**config.mk**
```make
export PLATFORM = ihp-sg13g2
export DESIGN_NAME = select_decoder_seq
export DESIGN_NICKNAME = d
export VERILOG_FILES = /design/src/rtl/sel_pkg.sv /design/src/rtl/sel_onehot_dec.sv /design/src/rtl/select_decoder_seq.sv
export SDC_FILE = /design/constraint.sdc
export NUM_CORES = 1
export LEC_CHECK = 0
export BUFFER_PORTS_ARGS = -buffer_cell sg13g2_buf_2
export CAP_MARGIN = 20
export CORE_AREA = 17 17 80 83
export DETAILED_ROUTE_END_ITERATION = 10
export DIE_AREA = 0 0 97 100
export PLACE_DENSITY = 0.59
export SLEW_MARGIN = 25
export SYNTH_ARGS = -nofsm -noshare
export SYNTH_HDL_FRONTEND = slang
export SYNTH_SLANG_ARGS = --single-unit
```
**constraint.sdc**
```tcl
create_clock -name clk -period 1.39 [get_ports clk]
set_clock_uncertainty 0.1 [all_clocks]
set_input_delay 0.278 -clock clk [delete_from_list [all_inputs] [get_ports clk]]
set_output_delay 0.278 -clock clk [all_outputs]
set_load 0.1 [all_outputs]
```
**src/rtl/sel_pkg.sv**
```systemverilog
// Shared types and helpers for the select decoder path.
package sel_pkg;

  localparam int unsigned SEL_W_DEF = 2;

  typedef enum logic [1:0] {
    IDLE   = 2'd0,
    ACTIVE = 2'd1,
    GUARD  = 2'd2
  } state_e;

  // One-hot output width for a binary select of width sel_w.
  function automatic int unsigned out_w(input int unsigned sel_w);
    return 32'(1) << sel_w;
  endfunction

endpackage

```
**src/rtl/sel_onehot_dec.sv**
```systemverilog
// Combinational binary-to-one-hot decoder.
module sel_onehot_dec
  import sel_pkg::*;
#(
  parameter int unsigned SEL_W = SEL_W_DEF,
  localparam int unsigned OUT_W = out_w(SEL_W)
) (
  input  logic [SEL_W-1:0] i_sel,
  output logic [OUT_W-1:0] o_onehot
);

  // Exactly one bit set for every code.
  always_comb begin
    o_onehot        = '0;
    o_onehot[i_sel] = 1'b1;
  end

endmodule

```
**src/rtl/select_decoder_seq.sv**
```systemverilog
// Accepts a select code, holds its one-hot enable for a fixed window, then
// forces an all-zero guard gap before the next code (break-before-make).
module select_decoder_seq
  import sel_pkg::*;
#(
  parameter int unsigned SEL_W        = SEL_W_DEF,
  parameter int unsigned HOLD_CYCLES  = 4,
  parameter int unsigned GUARD_CYCLES = 1,
  parameter int unsigned CNT_W        = 4,
  localparam int unsigned OUT_W       = out_w(SEL_W)
) (
  input  logic             clk,
  input  logic             rst,
  input  logic [SEL_W-1:0] sel_i,
  input  logic             sel_valid_i,
  output logic             sel_ready_o,
  input  logic             flush_i,
  output logic [OUT_W-1:0] en_o,
  output logic             busy_o,
  output logic             done_o
);

  localparam logic [CNT_W-1:0] HOLD_LOAD  = CNT_W'(HOLD_CYCLES - 1);
  localparam logic [CNT_W-1:0] GUARD_LOAD =
    (GUARD_CYCLES > 0) ? CNT_W'(GUARD_CYCLES - 1) : '0;

  state_e           r_state;
  logic [CNT_W-1:0] r_cnt;
  logic [OUT_W-1:0] r_en;
  logic             r_done;
  logic             r_busy;
  logic             r_ready;

  logic [OUT_W-1:0] w_dec;
  logic             w_accept;

  sel_onehot_dec #(
    .SEL_W (SEL_W)
  ) u_dec (
    .i_sel    (sel_i),
    .o_onehot (w_dec)
  );

  // A code is taken only when idle, offered, and not being flushed.
  assign w_accept = sel_valid_i && r_ready && !flush_i;

  // Sequencer: one shared down-counter times both the hold and guard windows.
  always_ff @(posedge clk or posedge rst) begin
    if (rst) begin
      r_state <= IDLE;
      r_cnt   <= '0;
      r_en    <= '0;
      r_done  <= 1'b0;
      r_busy  <= 1'b0;
      r_ready <= 1'b1;
    end else begin
      r_done <= 1'b0;
      case (r_state)
        IDLE: begin
          if (w_accept) begin
            r_state <= ACTIVE;
            r_en    <= w_dec;
            r_cnt   <= HOLD_LOAD;
            r_busy  <= 1'b1;
            r_ready <= 1'b0;
          end
        end
        ACTIVE: begin
          if (r_cnt == '0 || flush_i) begin
            r_en   <= '0;
            r_done <= 1'b1;
            if (GUARD_CYCLES == 0) begin
              r_state <= IDLE;
              r_busy  <= 1'b0;
              r_ready <= 1'b1;
            end else begin
              r_state <= GUARD;
              r_cnt   <= GUARD_LOAD;
            end
          end else begin
            r_cnt <= r_cnt - CNT_W'(1);
          end
        end
        GUARD: begin
          if (r_cnt == '0) begin
            r_state <= IDLE;
            r_busy  <= 1'b0;
            r_ready <= 1'b1;
          end else begin
            r_cnt <= r_cnt - CNT_W'(1);
          end
        end
        default: begin
          r_state <= IDLE;
          r_en    <= '0;
          r_busy  <= 1'b0;
          r_ready <= 1'b1;
        end
      endcase
    end
  end

  assign sel_ready_o = r_ready;
  assign en_o        = r_en;
  assign busy_o      = r_busy;
  assign done_o      = r_done;

endmodule

```
==> impl_metrics.ini, run 1 <==
[run_status]
status = complete, no violations

[floorplanning]
rows = 16
taps = 0
start_util = 0.323
fp.dieH_um = 100
core-area_um2 = 3770
die_w_um = 97
die-area_um2 = 9700
ios = 13

[synth]
syn_area_um2 = 1220
synth_nets = 81
yosys-top-cells-count = dfrbpq_1 (13), inv_1 (9), o21ai_1 (8)
ys.flop_type = dfrbpq_1
yosysWarningCount = 1
avgSynthCellArea_um2 = 16.3
ys_seq_area_frac = 0.522
ys_types = 19
postSynthCellCount = 75
synth_top_area_share = 0.522
ys_top_cells_by_area = dfrbpq_1 (52%), o21ai_1 (6.0%), a21oi_1 (5.2%)
synth_most_common_cell = dfrbpq_1
ys_seq_elements = 13
netlist.top_cell.by_area = dfrbpq_1

[clock_network]
cts_root_buf = buf_2
htree_levels = 1
cts_max_path_buffers = 2
cts_tree = built
cts_sinks = 13
cts_resized = 0
cts_inserted_buffers = 3
cts.reportedPaths.clkPinSlew_ns = 0.08
insertion_delay_ns = 0.17
cts_setup_buffers = 0
hold_buffers = 0

[sta]
tightest_slew_ns = 0.263
rsz0062_at_grt = no
fanout_violations = 0
layout_min_cycle_time_ns = 1.17
maxSlewViolCount = 0
relSlewSlack = 0.895
fin_crit_sh = 0.842
hold_viol = 0
setup_viol = 0
tns_ns = 0
setup_ws_ns = 0.220
fmax_mhz = 855

[critical_path]
crit_arrival_ns = 1.13
critPathKind = register to register
endpoint_kind = register
critPathLaunchType = register
crit_fanout = 5
required_ns = 1.35

[route]
vias = 569
wirelength_um = 2060
drcViolationCount = 0
ant_nets = 0
wl_per_cell_um = 22.1
viasPerCell = 6.12
drt_iter0_markers = 59
dr.pass1.iters = 4

[power_and_ir_drop]
cellPowerDensity_nw_per_um2 = 1080
pwr-share-comb = 0.413
power.internal_mw = 0.891
p_seq_frac = 0.503
peakVddDrop_uv = 4460
p_leak_nw = 154
p_sw_frac = 0.396
power_mw = 1.47
p_clk_frac = 0.084
p_switching_mw = 0.583

[global_routing]
grt_pass1_wl_um = 3460
grt_max_degree = 9
groute.usage.overall = 0.0338
grt_pass1_vias = 586
grt_remaining_overflow = 0
antenna_found_initial = 0

[finish]
drive_gt1_frac = 0.172
nets = 100
areaGrowthSynthToFinish_pct = 11.6
diodes = 0
final_core_util = 0.361
fill_cells = 255

[flow_run]
maxCapViolCount = 0

[place]
dp_hpwl_um = 1660
gp_congestion = 0.453
dpl_worst_slack_ns = 0.224
io_buffers = 12

[min_path]
hp-class = primary input to register
[metal layers]
layer	vias to the layer above	GRT usage	wire [um]
Metal3	12	0.0505	933
Metal5	-	0	0
Metal2	252	0.0906	1050
Metal1	305	-	-
Metal4	0	0	70
[per-stage QoR]
step                std cells  hold slack (ns)  area [um2]
finish                     93            0.182        1360
global route               93            0.171        1360
CTS                        93            0.175        1360
detailed placement         89            0.175        1330
global placement           89            0.174        1330
floorplan                  75            0.156        1220
[kinds of logic (layout without fill, tap and decap cells)]
family                 Yosys count  after routing  synth area share
AND/OR/NAND/NOR                 32             32             0.250
AO/OA/AOI/OAI                   19             19             0.156
flip-flops                      13             13             0.522
buffers and inverters           10             28            0.0595
XOR/XNOR                         1              1            0.0119
[sequential cells by signal (all words and copies together) (netlist names)]
signal,flops
done_o,1
sel_ready_o,1
busy_o,1
r_cnt,4
r_state,2
en_o,4
[area by class of cell]
type / count / area [um2] / share of cell area
Multi-Input combinational cell: 52 / 510 / 0.375
Clock inverter: 1 / 5.44 / 0.00400
Clock buffer: 3 / 27.2 / 0.0200
Timing Repair Buffer: 15 / 132 / 0.0973
Sequential cell: 13 / 637 / 0.468
Inverter: 9 / 49.0 / 0.0360
[final timing paths]
kind                                 startpoint                    to  slack, ns  depth (start not counted)
setup / recovery           r_cnt[0]$_DFFE_PP0P_  r_cnt[2]$_DFFE_PP0P_       0.22                          4
hold / removal                         sel_i[0]   en_o[3]$_DFFE_PP0P_       0.18                          3
setup reg to reg           r_cnt[0]$_DFFE_PP0P_  r_cnt[2]$_DFFE_PP0P_       0.22                          4
hold reg to reg            r_cnt[3]$_DFFE_PP0P_  r_cnt[3]$_DFFE_PP0P_       0.20                          1
max in group asynchronous                   rst   en_o[1]$_DFFE_PP0P_       0.66                          3
min in group asynchronous                   rst  r_cnt[3]$_DFFE_PP0P_       0.32                          2
[power groups by stage]
stage / logic [mW] / clock network (mW) / registers, mW
3_5_place_dp: 0.605 / 0 / 0.755
6_report: 0.608 / 0.124 / 0.741
4_1_cts: 0.611 / 0.130 / 0.740
3_3_place_gp: 0.608 / 0 / 0.749
2_1_floorplan: 0.300 / 0 / 0.944
5_1_grt: 0.665 / 0.146 / 0.750
[placed cells by master (no fill, tap or decap)]
master     n
xnor2_1    1
inv_1     10
a22oi_1    1
a21oi_1    7
or3_1      2
nand3b_1   3
and2_1     1
nand2_1    2
nand2b_1   3
nor2b_1    6
o21ai_1    8
or2_1      1
nand3_1    2
a221oi_1   3
dfrbpq_1  13
or4_1      2
nor2_1     6
nor3_1     4
buf_1      2
buf_2     16
[critical path, cell delays in order (launching register included)]
cell and delay [ns]:
dfrbpq_1 0.23, or4_1 0.25, a221oi_1 0.26, and2_1 0.14, or3_1 0.08
Power figures use the tool's default switching activity.
==> run 2: changes to the inputs <==
clock period = 1.11 ns   (was 1.39 ns; I/O delays follow)
==> run 2 against run 1 <==
Compared with the run above:
- core utilization rose by 2.7 points
- wire length rose by 0.39%
- the flow now finishes with violations (negative setup slack)
- largest power group unchanged
- maximum frequency rose by 4.7%
- global-route usage fell by 0.10 points
- critical path depth did not move
- critical endpoint unchanged
- largest cell class unchanged
- register-to-register slack got worse by 0.23 ns
- sequential share of layout area fell by 3.3 points
- non-clock buffer count rose by 10
- design area rose by 7.6%
- flip-flop and latch count did not move
- critical path type unchanged
==> impl_metrics.ini, run 2 (same netlist as run 1, synthesis figures left out) <==
[sta]
maxSlewViolCount = 0
fanout_violations = 0
relSlewSlack = 0.911
timing.hold.ws_ns = 0.119
tightest_slew_ns = 0.223
fin_crit_sh = 1.01
layout_min_cycle_time_ns = 1.12
fmax_mhz = 895
rsz0062_at_grt = yes
setup_ws_ns = -0.00740
hold_viol = 0
setup_viol = 1

[global_routing]
grt_max_degree = 9
busiest_layer = Metal2
antenna_found_initial = 0
metal4_usage = 0
grt_use_metal2 = 0.0815
grtUsagemetal3 = 0.0536
grt_pass1_wl_um = 3420
grt_pass1_vias = 606
grt_remaining_overflow = 0
groute.usage.overall = 0.0328

[critical_path]
slowest_delay_ns = 0.26
critPathKind = register to register
cp_cell_sequence = or4_1 -> a221oi_1 -> and2_1 -> or3_1
reg2regPathDepth = 4
r2r_setup_slack_ns = -0.007
required_ns = 1.08
critPathLaunchType = register
reg2reg_to = r_cnt[2]$_DFFE_PP0P_
crit_fanout = 3
rr_startpoint = r_cnt[1]$_DFFE_PP0P_
slowest_stage = or4_1
endpoint_kind = register
crit_arrival_ns = 1.08

[clock_network]
cts_inserted_buffers = 3
hold_buffers = 0
cts_sinks = 13
htree_levels = 1
cts_max_path_buffers = 2
cts.reportedPaths.clkPinSlew_ns = 0.08
insertion_delay_ns = 0.18
cts_tree = built
cts_root_buf = buf_2

[route]
viasPerCell = 5.79
vias = 596
drcViolationCount = 0
dr.pass1.iters = 4
ant_nets = 0
drt_iter0_markers = 39
wl_per_cell_um = 20.1
wirelength_um = 2070

[place]
io_buffers = 12
gp_congestion = 0.453
dp_hpwl_um = 1660
dpl_worst_slack_ns = 0.0287

[power_and_ir_drop]
p_clk_frac = 0.082
p_seq_frac = 0.482
power.internal_mw = 1.16
p_leak_nw = 148
p_switching_mw = 0.749
pwr-share-comb = 0.436
peakVddDrop_uv = 6670
cellPowerDensity_nw_per_um2 = 1300
p_sw_frac = 0.392

[run_status]
status = finished, violations left
failed_checks = negative setup slack

[finish]
nets = 110
areaGrowthSynthToFinish_pct = 20.1
drive_gt1_frac = 0.184
final_common_cell = buf_2
layout_common_cells = buf_2 (15), dfrbpq_1 (13), buf_1 (12)
diodes = 0
fill_cells = 254

[flow_run]
maxCapViolCount = 0

[floorplanning]
die-area_um2 = 9700
start_util = 0.323
core-area_um2 = 3770
taps = 0
die_w_um = 97
ios = 13
fp.dieH_um = 100
rows = 16

[min_path]
whs_path_depth = 3
min_to = en_o[3]$_DFFE_PP0P_
hp-start = sel_i[0]
hp-class = primary input to register
==> run 2: power groups by stage <==
stage	combinational [mW]	clock (mW)	sequential, mW
after floorplan	0.376	0	1.18
after global routing	0.900	0.181	0.933
after detailed placement	0.811	0	0.931
final	0.833	0.156	0.919
after CTS	0.814	0.161	0.917
after global placement	0.812	0	0.928
==> run 2: timing repair <==
item,CTS,global route
setup endpoints to repair,1,7
setup buffers,0,2
pin swaps,1,3
resized for setup,0,3
==> run 2: worst max path at each step <==
stage	depth (start not counted)	from	to	slack (ns)
after floorplan	4	r_cnt[0]$_DFFE_PP0P_	r_cnt[2]$_DFFE_PP0P_	0.1
after global placement	4	r_state[1]$_DFFE_PP0P_	r_cnt[2]$_DFFE_PP0P_	0.05
after detailed placement	4	r_cnt[3]$_DFFE_PP0P_	r_cnt[2]$_DFFE_PP0P_	0.03
after CTS	4	r_cnt[3]$_DFFE_PP0P_	r_cnt[2]$_DFFE_PP0P_	0.01
after global routing	4	r_cnt[1]$_DFFE_PP0P_	r_cnt[2]$_DFFE_PP0P_	-0.07
final	4	r_cnt[1]$_DFFE_PP0P_	r_cnt[2]$_DFFE_PP0P_	-0.007
==> run 2: critical path: cells and delay by family, from the launching register on <==
kind	cells	cell delay (ns)
simple gates	3	0.47
flops	1	0.20
compound gates	1	0.24
==> run 2: final cells by class <==
type,instances,area (um2),area share
flip-flops and latches,13,637,0.435
inverters,9,49.0,0.0335
clock inverters,1,5.44,0.00372
multi-input cells,52,526,0.359
clock buffers,3,27.2,0.0186
repair buffers,25,220,0.150
==> run 2: metrics by stage <==
step                utilization  power [mW]  instance area (um2)  setup TNS, ns  instances
global route              0.388        2.01                 1460         -0.189        103
global placement          0.371        1.74                 1400              0         97
CTS                       0.380        1.89                 1430              0        101
finish                    0.388        1.91                 1460       -0.00740        103
detailed placement        0.371        1.74                 1400              0         97
floorplan                     -        1.56                 1220              0         75
==> run 2: routing by layer <==
layer / vias to the layer above / wire length (um)
Metal5: - / 0
Metal2: 265 / 1050
Metal4: 0 / 3
Metal1: 329 / -
Metal3: 2 / 1010
==> run 3: changes to the inputs <==
CELL_PAD_IN_SITES_DETAIL_PLACEMENT = 1   (was unset)
CELL_PAD_IN_SITES_GLOBAL_PLACEMENT = 1   (was unset)
PLACE_DENSITY = 0.71   (was 0.59)
SYNTH_HIERARCHICAL = 1   (was unset)
==> run 3 against run 2 <==
Compared with the run above:
- the run now ends clean
- maximum frequency is 1.8% higher
- largest power group is now combinational cells
- critical path depth is 1 higher
- setup slack better by 0.019 ns
- final cell count is 5.8% higher
- power is 18% higher
- core utilization is 2.6 points higher
- first-iteration DRC count is 51% lower
- non-clock buffer count is 6 higher
- area after synthesis is 4.0% higher
- hold slack better by 0.070 ns
- clock power hardly changed
- via count is 5.9% higher
==> impl_metrics.ini, run 3 <==
[floorplanning]
rows = 16
core-area_um2 = 3770
die-area_um2 = 9700
die_w_um = 97
fp.dieH_um = 100
ios = 13
start_util = 0.336
taps = 0

[place]
gp_congestion = 0.455
dpl_cell_area_um2 = 1500
io_buffers = 12
dpl_worst_slack_ns = -0.0247
dp_hpwl_um = 2060

[global_routing]
groute.usage.overall = 0.0408
grt_max_degree = 9
grt_pass1_wl_um = 4260
antenna_found_initial = 0
grt_use_metal2 = 0.108
busiest_layer = Metal2
grt_pass1_vias = 712
metal4_usage = 0.00266
grt_remaining_overflow = 0
grtUsagemetal3 = 0.0600

[sta]
maxSlewViolCount = 0
layout_min_cycle_time_ns = 1.10
fanout_violations = 0
rsz0062_at_grt = yes
relSlewSlack = 0.914
setup_viol = 0
setup_ws_ns = 0.0119
fmax_mhz = 911
hold_viol = 0
tightest_slew_ns = 0.216
fin_crit_sh = 0.989

[critical_path]
cp_cell_sequence = or4_1 -> a221oi_1 -> buf_2 -> and2_1 -> or3_1
r2r_setup_slack_ns = 0.01
required_ns = 1.08
cp_top_family = simple AND/OR/NAND/NOR gates
path_buf_inv = 1
slowest_delay_ns = 0.24
crit_cells = 5
critPathLaunchType = register
crit_fanout = 4
slowest_stage = or4_1
crit_arrival_ns = 1.07
reg2regPathDepth = 5
endpoint_kind = register
critPathKind = register to register

[route]
wl_metal4_um = 49
dr.pass1.iters = 4
drcViolationCount = 0
vias = 631
ant_nets = 0
drt-metal2-wl_um = 1380
wl_metal3_um = 1090
wirelength_um = 2520
drt_iter0_markers = 19
wl_per_cell_um = 23.1
viasPerCell = 5.79

[power_and_ir_drop]
p_leak_nw = 134
cellPowerDensity_nw_per_um2 = 1440
peakVddDrop_uv = 8110

[clock_network]
hold_buffers = 0
cts_sinks = 13
cts_max_path_buffers = 2
insertion_delay_ns = 0.17
htree_levels = 1
cts.reportedPaths.clkPinSlew_ns = 0.08
cts_tree = built
cts_inserted_buffers = 3
cts_root_buf = buf_2

[synth]
yosysWarningCount = 4
synth_nets = 81
synth_top_area_share = 0.502
ys.flop_type = dfrbpq_1
netlist.top_cell.by_area = dfrbpq_1
ys_top_cells_by_area = dfrbpq_1 (50%), o21ai_1 (5.0%), mux2_1 (4.3%)
yosys-top-cells-count = dfrbpq_1 (13), inv_1 (8), o21ai_1 (7)
postSynthCellCount = 75
ys_types = 23
synth_most_common_cell = dfrbpq_1
ys_seq_area_frac = 0.502
syn_area_um2 = 1270
ys_seq_elements = 13
avgSynthCellArea_um2 = 16.9

[finish]
final_area_um2 = 1560
drive_gt1_frac = 0.266
diodes = 0
nets = 116
layout_common_cells = buf_2 (18), buf_1 (15), inv_1 (9), dfrbpq_1 (9), o21ai_1 (7)
areaGrowthSynthToFinish_pct = 23.3
final_common_cell = buf_2
fill_cells = 276

[run_status]
status = complete, no violations

[min_path]
whs_path_depth = 4
hp-class = primary input to register

[flow_run]
maxCapViolCount = 0
run 3: final cells by class:
type	instances	area (um2)	share of cell area
Sequential cell	13	644	0.412
Clock inverter	1	5.44	0.00348
Timing Repair Buffer	31	269	0.172
Clock buffer	3	27.2	0.0174
Inverter	8	43.5	0.0278
Multi-Input combinational cell	53	575	0.368
run 3: worst register-to-register path: cells and delay by family (launching register included):
| kind | cells | stage delay [ns] |
|---|---|---|
| compound gates | 1 | 0.16 |
| simple gates | 3 | 0.39 |
| buf+inv | 1 | 0.12 |
| flops | 1 | 0.21 |
run 3: worst paths after layout:
| kind | start | end |
|---|---|---|
| setup reg to reg | r_cnt[1]$_DFFE_PP0P_ | r_cnt[2]$_DFFE_PP0P_ |
| hold / removal | sel_i[1] | en_o[3]$_DFFE_PP0P_ |
| max in group asynchronous | rst | r_state[1]$_DFFE_PP0P_ |
| min in group asynchronous | rst | r_cnt[1]$_DFFE_PP0P_ |
| hold reg to reg | en_o[3]$_DFFE_PP0P_ | en_o[3]$_DFFE_PP0P_ |
| setup / recovery | r_cnt[1]$_DFFE_PP0P_ | r_cnt[2]$_DFFE_PP0P_ |
run 3: per-layer routing:
layer / vias up / share of wire
Metal1: 338 / -
Metal2: 285 / 0.55
Metal3: 8 / 0.43
Metal4: 0 / 0.019
Metal5: - / 0
run 3: what timing repair did:
action | 4_1_cts | 5_1_grt
endpoints found under the setup margin | 0 | 8
setup buffers | 0 | 1
resized for setup | 0 | 8
run 3: logic make-up (layout without fill, tap and decap cells):
family	count (synthesis)	count (layout)	synth area share
and+or+nand+nor	30	30	0.236
buffers and inverters	9	43	0.0529
AOI/OAI and AO/OA	20	20	0.166
muxes	3	3	0.0429
DFF	13	13	0.502
run 3: per-stage QoR:
step	hold WS (ns)	TNS [ns]	util	total power, mW	std cells
4_1_cts	0.185	0	0.407	2.22	108
5_1_grt	0.191	-0.147	0.414	2.38	109
6_report	0.188	0	0.414	2.25	109
3_3_place_gp	0.177	0	0.398	2.04	104
2_1_floorplan	0.162	0	-	1.77	75
3_5_place_dp	0.191	-0.0663	0.398	2.07	104
run 3: power breakdown:
group / switching [mW] / internal [mW] / total, mW
sequential: 0.0844 / 0.902 / 0.986
combinational: 0.727 / 0.378 / 1.10
clock: 0.0975 / 0.0572 / 0.155
total: 0.909 / 1.34 / 2.25
